**config.mk**
```make
export PLATFORM = ihp-sg13g2
export DESIGN_NAME = arbitro_transacciones_i2c
export DESIGN_NICKNAME = d
export VERILOG_FILES = /design/src/rtl/arbitro_transacciones_i2c.sv
export SDC_FILE = /design/constraint.sdc
export NUM_CORES = 1
export LEC_CHECK = 0
export ABC_AREA = 1
export BUFFER_PORTS_ARGS = -buffer_cell sg13g2_buf_2
export CORE_AREA = 20 20 132 135
export DETAILED_ROUTE_END_ITERATION = 6
export DIE_AREA = 0 0 152 155
export PLACE_DENSITY = 0.8
export SLEW_MARGIN = 0
export SYNTH_ARGS = -nofsm -noshare
export SYNTH_HDL_FRONTEND = slang
export SYNTH_SLANG_ARGS = --single-unit
export TNS_END_PERCENT = 5
```
**constraint.sdc**
```tcl
create_clock -name clk_arbitro -period 1.6 [get_ports clk_arbitro]
set_input_delay 0.24 -clock clk_arbitro [delete_from_list [all_inputs] [get_ports clk_arbitro]]
set_output_delay 0.24 -clock clk_arbitro [all_outputs]
set_load 0.005 [all_outputs]
```
**src/rtl/arbitro_transacciones_i2c.sv**
```systemverilog
// Two-port arbiter in front of a single I2C transaction generator.
// A request from port A or B is latched, launched on the generator, and the
// generator's completion (or a local timeout) is reported back to the winner only.
// Ties are resolved round-robin, starting with port A after reset.

module arbitro_transacciones_i2c #(
  parameter int unsigned TIMEOUT_CYC = 4096,
  parameter int unsigned TO_W        = 13
) (
  input  logic        clk_arbitro,
  input  logic        rst_arbitro_n,

  // Requester A
  input  logic        REQ_A,
  input  logic        RNW_A,
  input  logic [6:0]  ADDR_A,
  input  logic [15:0] WDAT_A,
  output logic        GNT_A,
  output logic        DONE_A,
  output logic [15:0] RDAT_A,
  output logic [1:0]  ERR_A,

  // Requester B
  input  logic        REQ_B,
  input  logic        RNW_B,
  input  logic [6:0]  ADDR_B,
  input  logic [15:0] WDAT_B,
  output logic        GNT_B,
  output logic        DONE_B,
  output logic [15:0] RDAT_B,
  output logic [1:0]  ERR_B,

  // Generator side
  input  logic        GEN_BUSY,
  input  logic        GEN_DONE,
  input  logic        GEN_ACK_ERR,
  input  logic [15:0] GEN_RD_DATA,
  output logic        GEN_START,
  output logic        GEN_RNW,
  output logic [6:0]  GEN_ADDR,
  output logic [15:0] GEN_WR_DATA,
  output logic        GEN_ABORT
);

  localparam logic [1:0] StIdle   = 2'd0;
  localparam logic [1:0] StLaunch = 2'd1;
  localparam logic [1:0] StWait   = 2'd2;
  localparam logic [1:0] StFin    = 2'd3;

  // Last counter value of the wait window; reaching it without GEN_DONE aborts.
  localparam logic [TO_W-1:0] ToLast = TO_W'(TIMEOUT_CYC - 1);

  localparam logic [1:0] ErrOk      = 2'b00;
  localparam logic [1:0] ErrTimeout = 2'b10;

  // State
  logic [1:0]      r_state;
  logic            r_winner;    // 0 = A, 1 = B
  logic            r_rr_ptr;    // port preferred on the next tie
  logic [TO_W-1:0] r_to_cnt;
  logic            r_gen_rnw;
  logic [6:0]      r_gen_addr;
  logic [15:0]     r_gen_wdat;
  logic            r_abort;
  logic [15:0]     r_rdat_a;
  logic [15:0]     r_rdat_b;
  logic [1:0]      r_err_a;
  logic [1:0]      r_err_b;

  // Decoded controls
  logic [1:0]      w_state_d;
  logic            w_any_req;
  logic            w_launch;
  logic            w_pick_b;
  logic            w_gen_fin;
  logic            w_to_hit;
  logic            w_to_fin;
  logic            w_fin;

  // Request qualification and winner selection in IDLE.
  always_comb begin
    w_any_req = REQ_A | REQ_B;
    w_launch  = (r_state == StIdle) && !GEN_BUSY && w_any_req;
    // On a tie the round-robin pointer decides; otherwise the lone requester wins.
    w_pick_b  = (REQ_A && REQ_B) ? r_rr_ptr : REQ_B;
  end

  // Completion decode in WAIT; a GEN_DONE coinciding with the timeout takes priority.
  always_comb begin
    w_gen_fin = (r_state == StWait) && GEN_DONE;
    w_to_hit  = (r_state == StWait) && (r_to_cnt == ToLast);
    w_to_fin  = w_to_hit && !GEN_DONE;
    w_fin     = (r_state == StFin);
  end

  // Next-state logic of the transaction sequencer.
  always_comb begin
    w_state_d = r_state;
    case (r_state)
      StIdle: begin
        if (w_launch) begin
          w_state_d = StLaunch;
        end
      end
      StLaunch: begin
        w_state_d = StWait;
      end
      StWait: begin
        if (w_gen_fin || w_to_fin) begin
          w_state_d = StFin;
        end
      end
      StFin: begin
        w_state_d = StIdle;
      end
      default: begin
        w_state_d = StIdle;
      end
    endcase
  end

  // Sequencer state register.
  always_ff @(posedge clk_arbitro or negedge rst_arbitro_n) begin
    if (!rst_arbitro_n) begin
      r_state <= StIdle;
    end else begin
      r_state <= w_state_d;
    end
  end

  // Winner id and round-robin pointer; the pointer flips away from the port just served.
  always_ff @(posedge clk_arbitro or negedge rst_arbitro_n) begin
    if (!rst_arbitro_n) begin
      r_winner <= 1'b0;
      r_rr_ptr <= 1'b0;
    end else begin
      if (w_launch) begin
        r_winner <= w_pick_b;
      end
      if (w_fin) begin
        r_rr_ptr <= ~r_winner;
      end
    end
  end

  // Latch the winner's request fields; later input changes are ignored.
  always_ff @(posedge clk_arbitro or negedge rst_arbitro_n) begin
    if (!rst_arbitro_n) begin
      r_gen_rnw  <= 1'b0;
      r_gen_addr <= 7'd0;
      r_gen_wdat <= 16'd0;
    end else if (w_launch) begin
      if (w_pick_b) begin
        r_gen_rnw  <= RNW_B;
        r_gen_addr <= ADDR_B;
        r_gen_wdat <= WDAT_B;
      end else begin
        r_gen_rnw  <= RNW_A;
        r_gen_addr <= ADDR_A;
        r_gen_wdat <= WDAT_A;
      end
    end
  end

  // Timeout counter: cleared in LAUNCH, counts every WAIT cycle.
  always_ff @(posedge clk_arbitro or negedge rst_arbitro_n) begin
    if (!rst_arbitro_n) begin
      r_to_cnt <= '0;
    end else if (r_state == StWait) begin
      r_to_cnt <= r_to_cnt + TO_W'(1);
    end else begin
      r_to_cnt <= '0;
    end
  end

  // Abort pulse lands in the FIN cycle that follows a timeout.
  always_ff @(posedge clk_arbitro or negedge rst_arbitro_n) begin
    if (!rst_arbitro_n) begin
      r_abort <= 1'b0;
    end else begin
      r_abort <= w_to_fin;
    end
  end

  // Per-port status: only the winner's ERR/RDAT change; RDAT only on a clean read.
  always_ff @(posedge clk_arbitro or negedge rst_arbitro_n) begin
    if (!rst_arbitro_n) begin
      r_rdat_a <= 16'd0;
      r_rdat_b <= 16'd0;
      r_err_a  <= ErrOk;
      r_err_b  <= ErrOk;
    end else if (w_gen_fin) begin
      if (r_winner) begin
        r_err_b <= {1'b0, GEN_ACK_ERR};
        if (r_gen_rnw && !GEN_ACK_ERR) begin
          r_rdat_b <= GEN_RD_DATA;
        end
      end else begin
        r_err_a <= {1'b0, GEN_ACK_ERR};
        if (r_gen_rnw && !GEN_ACK_ERR) begin
          r_rdat_a <= GEN_RD_DATA;
        end
      end
    end else if (w_to_fin) begin
      if (r_winner) begin
        r_err_b <= ErrTimeout;
      end else begin
        r_err_a <= ErrTimeout;
      end
    end
  end

  // Outputs are pure decodes of registered state, so reset clears them at once.
  always_comb begin
    GEN_START   = (r_state == StLaunch);
    GEN_RNW     = r_gen_rnw;
    GEN_ADDR    = r_gen_addr;
    GEN_WR_DATA = r_gen_wdat;
    GEN_ABORT   = r_abort;
    GNT_A       = (r_state != StIdle) && !r_winner;
    GNT_B       = (r_state != StIdle) &&  r_winner;
    DONE_A      = w_fin && !r_winner;
    DONE_B      = w_fin &&  r_winner;
    RDAT_A      = r_rdat_a;
    RDAT_B      = r_rdat_b;
    ERR_A       = r_err_a;
    ERR_B       = r_err_b;
  end

endmodule
```
After elaboration in Yosys (flattened, before gate mapping):

Index checks and enable logic that the tools add are counted.

* output and inout port bits: 66
* logic and storage cells: 65
* input port bits: 71
* bits in registers: 78

* bitwise gates (word level): 2
* eq/ne operators: 10
* mux-type cells: 16
* add/sub/neg operators: 1
* reductions and logical operators: 24

Operator list (number)
* $mux 2: 10
* $mux 16: 1
* $add 13x1->13 const B: 1
* $eq 13x12->1 const B: 1
* $mux 13: 1
* $reduce_and 3->1: 4
* $logic_and 1x1->1: 11
* $ne 2x2->1 const B: 5
* $pmux 2 s4: 1
* $mux 7: 1
* $eq 2x2->1 const B: 2
* $logic_not 1->1: 4
* $reduce_bool 2->1: 2
* $eq 2x1->1 const B: 1
* $logic_not 2->1: 1
* $mux 1: 2
* $ne 2x1->1 const B: 1
* $reduce_and 2->1: 1
* $logic_or 1x1->1: 1
* $not 1->1: 1
* $or 1x1->1: 1

Longest topological paths before layout:

Gate-level depths: netlist of run 1.

* depth after elaboration: 6
* mapped depth: 10
* mapped depth without buffers: 9

Worst setup path before layout of run 1:

Ideal clock, no wire load.

* path kind: register to register
* from: register r_to_cnt[0]
* to: register r_err_b[0], in the netlist ERR_B[0]
* required time: 1481 ps
* arrival time: 1116 ps
* path buffers: 0
* library setup time: 119 ps
* cell stages (with the launch flop): 10
* period minus slack after synthesis: 1235 ps
* slack: 365 ps
* cells stage by stage: dfrbpq_1 -> nand3_1 -> nor3_2 -> nand4_1 -> nor3_2 -> nand4_1 -> nand2_2 -> nand2_1 -> nand2_1 -> nand2_1

* word-level cells in the longest chain between the ends: 5
* elaborated cells on any way between the ends: 6
* classes of those cells: eq/ne (2); reduce/logical (4)

Ends and longest elaborated chain
* from (decl): line 60 `logic [TO_W-1:0] r_to_cnt;`
* from (signal assigned): line 170 `r_to_cnt <= r_to_cnt + TO_W'(1);`
* $eq 13x12->1 *: line 91 `w_to_hit = (r_state == StWait) && (r_to_cnt == ToLast);`
* $logic_and 1x1->1 *: line 91
* $logic_and 1x1->1 *: line 92 `w_to_fin = w_to_hit && !GEN_DONE;`
* $ne 2x2->1 (no line) or $reduce_bool 2->1 (tied branches)
* $reduce_and 3->1 (no line) *
* to (signal assigned): line 191 `r_err_b <= ErrOk;`
* to (signal assigned): line 194 `r_err_b <= {1'b0, GEN_ACK_ERR};`
* to (signal assigned): line 206 `r_err_b <= ErrTimeout;`
* to (decl): line 68 `logic [1:0] r_err_b;`

Mark *: on every way between the ends. The rest lies on a longest branch, timed or not.
A chain may end at the register's enable or synchronous reset.

Worst setup path after layout of run 1:

Same ends and word-level chain as after synthesis.

==> flow_summary_export.csv, run 1 <==
group,metric,value,unit
clock_tree,cts_root_buf,"buf_4",
routing,via_count,2948,
synth,ys_seq_area_frac,0.625,
synth,syn-cell-area,6110,µm²
routing,firstDrtPassIters,4,
clock_tree,postCtsSetupBuffers,0,
pwr,p_total,6.52,mW
clock_tree,cts_resized,0,
finish,area_growth,30.0,%
routing,wire_per_inst,23.8,µm
floorplan,ios,137,
global_route,grt_use_metal2,0.177,
global_route,grt_max_degree,17,
pwr,power.density,821,nW/µm²
clock_tree,ctsHoldBuffers,0,
floorplan,start_util,0.499,
finish,final_nets,619,
sta,worstMarginPinSlew,0.232,ns
clock_tree,path_clk_slew,0.03,ns
hold_path,hp-class,"input port to flip-flop",
sta,grt_setup_unrepaired,"false",
synth,ys_ff_latch,78,
sta,slew_headroom,0.907,
sta,fin_crit,1.49,ns
global_route,metal3_usage,0.131,
worst_setup_path,critPathRequiredTime,1.81,ns
floorplan,die-area,23600,µm²
worst_setup_path,worst-setup-path-type,"flip-flop to flip-flop",
synth,syn_nets,438,
finish,antenna_cells,0,
synth,synth.distinct_cells,15,
routing,wl_metal2,6610,µm
global_route,grt_pass1_vias,3081,
floorplan,coreArea,12300,µm²
place,port_buffers,136,
sta,drv_fanout,1,
routing,routed_wirelength,13000,µm
routing,drt_first_iter_violations,147,
sta,final_max_slew_viol_count,0,
floorplan,fp.dieW,152,µm
floorplan,tapCellCount,0,
finish,final_common_cell,"buf_2",
run,cap_violations,0,
sta,finalHoldViolCount,0,
global_route,grt_overflow_total,0,
place,dpl_worst_slack,0.136,ns
clock_tree,cts_sinks,78,
global_route,antenna_found_initial,0,
routing,vias_per_cell,5.38,
worst_setup_path,cp_data_arrival_time,1.70,ns
clock_tree,h-tree-depth,4,
routing,wl_metal3,6340,µm
synth,syn_avg_cell_area,16.7,µm²
sta,finalSetupViolations,0,
finish,drive_gt1_frac,0.288,
sta,finalWorstSetupSlack,0.110,ns
outcome,violations,"fanout limit",
sta,finClkSkew,0.00329,ns
sta,finalCritPeriodShare,0.931,
place,dpl.hpwl,10900,µm
clock_tree,clk_path_buf_depth,2,
worst_setup_path,crit_path_end_kind,"flip-flop",
pwr,peakVddDrop,0.0112,V
finish,finish.utilization,0.648,
outcome,status,"finished, violations left",
floorplan,rows,29,
sta,setup_tns,0,ns
finish,final_cell_mix,"buf_2 (137), dfrbpq_1 (78), nand2_1 (73), o21ai_1 (56), inv_1 (44)",
synth,yosysWarnings,1,
global_route,grt_use_metal4,0,
routing,dr_wl_metal4,99,µm
global_route,grt_first_pass_wirelength,19800,µm
clock_tree,cts_tree,"built",
routing,detail-route-antenna-nets,0,
sta,fmax,671,MHz
global_route,grt_usage,0.0756,
global_route,top_usage_layer,"Metal2",
place,gp_congestion,0.615,
worst_setup_path,cp-start-kind,"flip-flop",
clock_tree,cts_buffers,17,
clock_tree,worstSkewPairLatency,0.32,ns
worst_setup_path,worstPathMaxFanout,4,
floorplan,die_h,155,µm
synth,synthCells,367,
sta,fin_hold_ws,0.0515,ns
pwr,p_leak,319,nW
routing,drc,0,
==> report_power, final <==
part,internal [mW],switching [mW]
registers,3.63,0.254
logic,0.682,0.730
clock network,0.755,0.471
==> worst max-delay path, stage by stage, from the launching register on <==
cell and delay [ns]:
dfrbpq_1 0.21, nand3_1 0.18, nor3_2 0.15, nand4_1 0.20
nor3_2 0.18, nand4_1 0.23, nand2_2 0.08, nand2_1 0.06
nand2_1 0.04, nand2_1 0.04
==> registers in the layout, summed over array words and instances (netlist names), 2 cells and up <==
signal	cells
GEN_ADDR	7
GEN_WR_DATA	16
r_to_cnt	13
r_state	2
ERR_B	2
RDAT_B	16
RDAT_A	16
ERR_A	2
==> logic make-up (layout without fill, tap and decap cells) <==
family | after synthesis | in the layout | synth area share
buffers and inverters | 61 | 242 | 0.0600
AOI/OAI and AO/OA | 91 | 91 | 0.137
and+or+nand+nor | 137 | 137 | 0.178
DFF | 78 | 78 | 0.625
==> per-layer routing <==
layer,vias to the layer above,part of all wire
Metal1,1617,-
Metal2,1311,0.51
Metal3,20,0.49
Metal4,0,0.0076
Metal5,-,0
==> per-stage QoR <==
stage,instances,area [µm²]
floorplan,367,6110
global placement,529,7540
detailed placement,529,7540
CTS,548,7950
global route,548,7950
finish,548,7950
==> cell usage after synthesis (all sizes together) <==
cell type	instances	area, µm²
dfrbpq	78	3820
a21oi	28	254
a21o	1	12.7
nand2	74	541
nor2b	20	181
nor2	25	181
inv	42	229
o21ai	56	508
buf	19	138
nand3	5	45.4
nor3	11	114
a22oi	6	65.1
nand4	2	21.8
==> layout make-up <==
class / instances / area [µm²]
clock buffers: 17 / 392
multi-input cells: 228 / 1930
fillers: 630 / 4310
repair buffers: 181 / 1570
clock inverters: 2 / 10.9
flip-flops and latches: 78 / 3820
inverters: 42 / 229
==> path summary, 6_finish.rpt <==
| path | depth (start not counted) | to | startpoint | slack, ns |
|---|---|---|---|---|
| setup / recovery | 9 | ERR_B[0] | r_to_cnt[0] | 0.11 |
| hold / removal | 2 | GEN_ABORT | GEN_DONE | 0.05 |
| setup reg to reg | 9 | ERR_B[0] | r_to_cnt[0] | 0.11 |
| hold reg to reg | 2 | GEN_ADDR[4] | GEN_ADDR[4] | 0.29 |
| max in group asynchronous | 3 | r_to_cnt[2] | rst_arbitro_n | 1.01 |
| min in group asynchronous | 2 | RDAT_B[13] | rst_arbitro_n | 0.23 |
(Power assumes the default switching activity.)
==> run 2: changes to the inputs <==
--- a/config.mk
+++ b/config.mk
@@ -10,7 +10,7 @@
 export CORE_AREA = 20 20 132 135
 export DETAILED_ROUTE_END_ITERATION = 6
 export DIE_AREA = 0 0 152 155
-export PLACE_DENSITY = 0.8
+export PLACE_DENSITY_LB_ADDON = 0.1
 export SLEW_MARGIN = 0
 export SYNTH_ARGS = -nofsm -noshare
 export SYNTH_HDL_FRONTEND = slang
==> run 2 against run 1 <==
The flow still finishes with violations (fanout limit). Worst hold slack worse by 0.0069 ns. Via count up 0.20%. Count of clock-buffer cells in the layout unchanged. Clock skew up 0.0021 ns. Worst setup slack better by 0.076 ns. Sequential share of layout area about the same. Non-clock buffer count down 2. Critical path type unchanged. Largest cell class unchanged.
==> flow_summary_export.csv, run 2 (synthesis results as in run 1) <==
group,metric,value,unit
pwr,power.density,819,nW/µm²
place,gp_congestion,0.580,
global_route,grt_usage,0.0767,
place,dp.cells,526,
sta,drv_fanout,1,
clock_tree,h-tree-depth,4,
global_route,antenna_found_initial,0,
run,cap_violations,0,
clock_tree,worstSkewPairLatency,0.33,ns
sta,fin_crit,1.41,ns
pwr,p_leak,314,nW
floorplan,rows,29,
clock_tree,cts_root_buf,"buf_4",
sta,finalCritPeriodShare,0.884,
floorplan,start_util,0.499,
global_route,grt_first_pass_wirelength,20100,µm
pwr,power.switching,1.45,mW
pwr,p_int,5.07,mW
place,port_buffers,136,
sta,worstMarginPinSlew,0.252,ns
routing,detail-route-antenna-nets,0,
floorplan,ios,137,
worst_setup_path,worst-setup-path-type,"flip-flop to flip-flop",
sta,final_max_slew_viol_count,0,
pwr,clockPowerShare,0.190,
hold_path,whs_path_depth,2,
finish,final_cell_mix,"buf_2 (138), dfrbpq_1 (78), nand2_1 (73), o21ai_1 (56), inv_1 (44)",
clock_tree,path_clk_slew,0.04,ns
routing,via_count,2954,
floorplan,coreArea,12300,µm²
sta,finalSetupViolations,0,
routing,drt_first_iter_violations,131,
worst_setup_path,worstPathMaxFanout,4,
routing,routed_wirelength,12900,µm
floorplan,fp.dieW,152,µm
worst_setup_path,critPathRequiredTime,1.82,ns
clock_tree,cts_buffers,17,
pwr,peakVddDrop,0.0100,V
pwr,p_seq_frac,0.597,
finish,ff_latch_area,3820,µm²
finish,finalInstanceArea,7950,µm²
pwr,swShare,0.222,
finish,final_nets,617,
sta,finClkSkew,0.00544,ns
routing,drc,0,
sta,setup_tns,0,ns
finish,drive_gt1_frac,0.297,
finish,antenna_cells,0,
place,dpl.hpwl,10600,µm
clock_tree,cts_sinks,78,
routing,vias_per_cell,5.41,
finish,fin_cells,546,
finish,area_growth,30.1,%
floorplan,die_h,155,µm
clock_tree,ctsHoldBuffers,0,
global_route,grt_max_degree,17,
floorplan,tapCellCount,0,
worst_setup_path,cp_data_arrival_time,1.63,ns
place,placed_area,7530,µm²
global_route,grt_pass1_vias,3133,
outcome,status,"finished, violations left",
finish,final_common_cell,"buf_2",
worst_setup_path,crit_path_end_kind,"flip-flop",
outcome,violations,"fanout limit",
global_route,grt_overflow_total,0,
sta,fmax,707,MHz
floorplan,die-area,23600,µm²
clock_tree,cts_tree,"built",
finish,nFillCells,651,
sta,grt_setup_unrepaired,"true",
worst_setup_path,ff2ff_path_depth,9,
sta,finalHoldViolCount,0,
sta,slew_headroom,0.899,
finish,multi_input_comb_area,1930,µm²
hold_path,hp-class,"input port to flip-flop",
routing,wire_per_inst,23.6,µm
routing,firstDrtPassIters,4,
pwr,pwr-share-comb,0.213,
clock_tree,clk_path_buf_depth,2,
worst_setup_path,cp-start-kind,"flip-flop",
-- run 2: power by group through the flow --
stage               clock [mW]  combinational (mW)  sequential (mW)
detailed placement           0                1.42             3.92
global placement             0                1.37             3.91
finish                    1.24                1.38             3.89
global route              1.34                1.58             3.96
CTS                       1.27                1.41             3.90
floorplan                    0               0.589             3.88
-- run 2: metrics by stage --
stage,hold WS [ns],util,total power [mW],setup WS (ns)
finish,0.0446,0.649,6.51,0.186
CTS,0.0352,0.647,6.58,0.0933
global route,0.0236,0.649,6.87,-0.00928
detailed placement,0.280,0.614,5.33,0.134
global placement,0.271,0.614,5.28,0.218
floorplan,0.260,-,4.46,0.365
-- run 2: worst paths after layout --
check	start	slack [ns]	endpoint
hold reg to reg	r_to_cnt[0]	0.28	r_to_cnt[0]
setup reg to reg	r_to_cnt[0]	0.19	ERR_A[0]
min in group asynchronous	rst_arbitro_n	0.13	GEN_ADDR[5]
setup / recovery	r_to_cnt[0]	0.19	ERR_A[0]
max in group asynchronous	rst_arbitro_n	0.96	RDAT_A[9]
hold / removal	GEN_DONE	0.04	GEN_ABORT
-- run 2: final cells by class --
type,instances,share of cell area
inverters,42,0.0287
repair buffers,179,0.198
clock buffers,17,0.0493
multi-input cells,228,0.243
clock inverters,2,0.00137
flip-flops and latches,78,0.480
-- run 2: per-layer routing --
metal	up-vias	GRT usage	routed length (µm)
Metal1	1607	-	-
Metal2	1292	0.187	6640
Metal3	53	0.126	6010
Metal4	2	0.00119	247
Metal5	-	0	2
-- run 2: worst max-delay path, stage by stage, from the launching register on --
cell	delay, ns
dfrbpq_1	0.20
nand3_1	0.14
nor3_2	0.15
nand4_1	0.20
nor3_2	0.16
nand4_1	0.23
nand2_2	0.08
nand2_1	0.06
nand2_1	0.04
nand2_1	0.04
-- run 2: what timing repair did --
item,CTS,global route
gates resized for setup,0,1
setup buffers,0,1
endpoints found under the setup margin,0,24
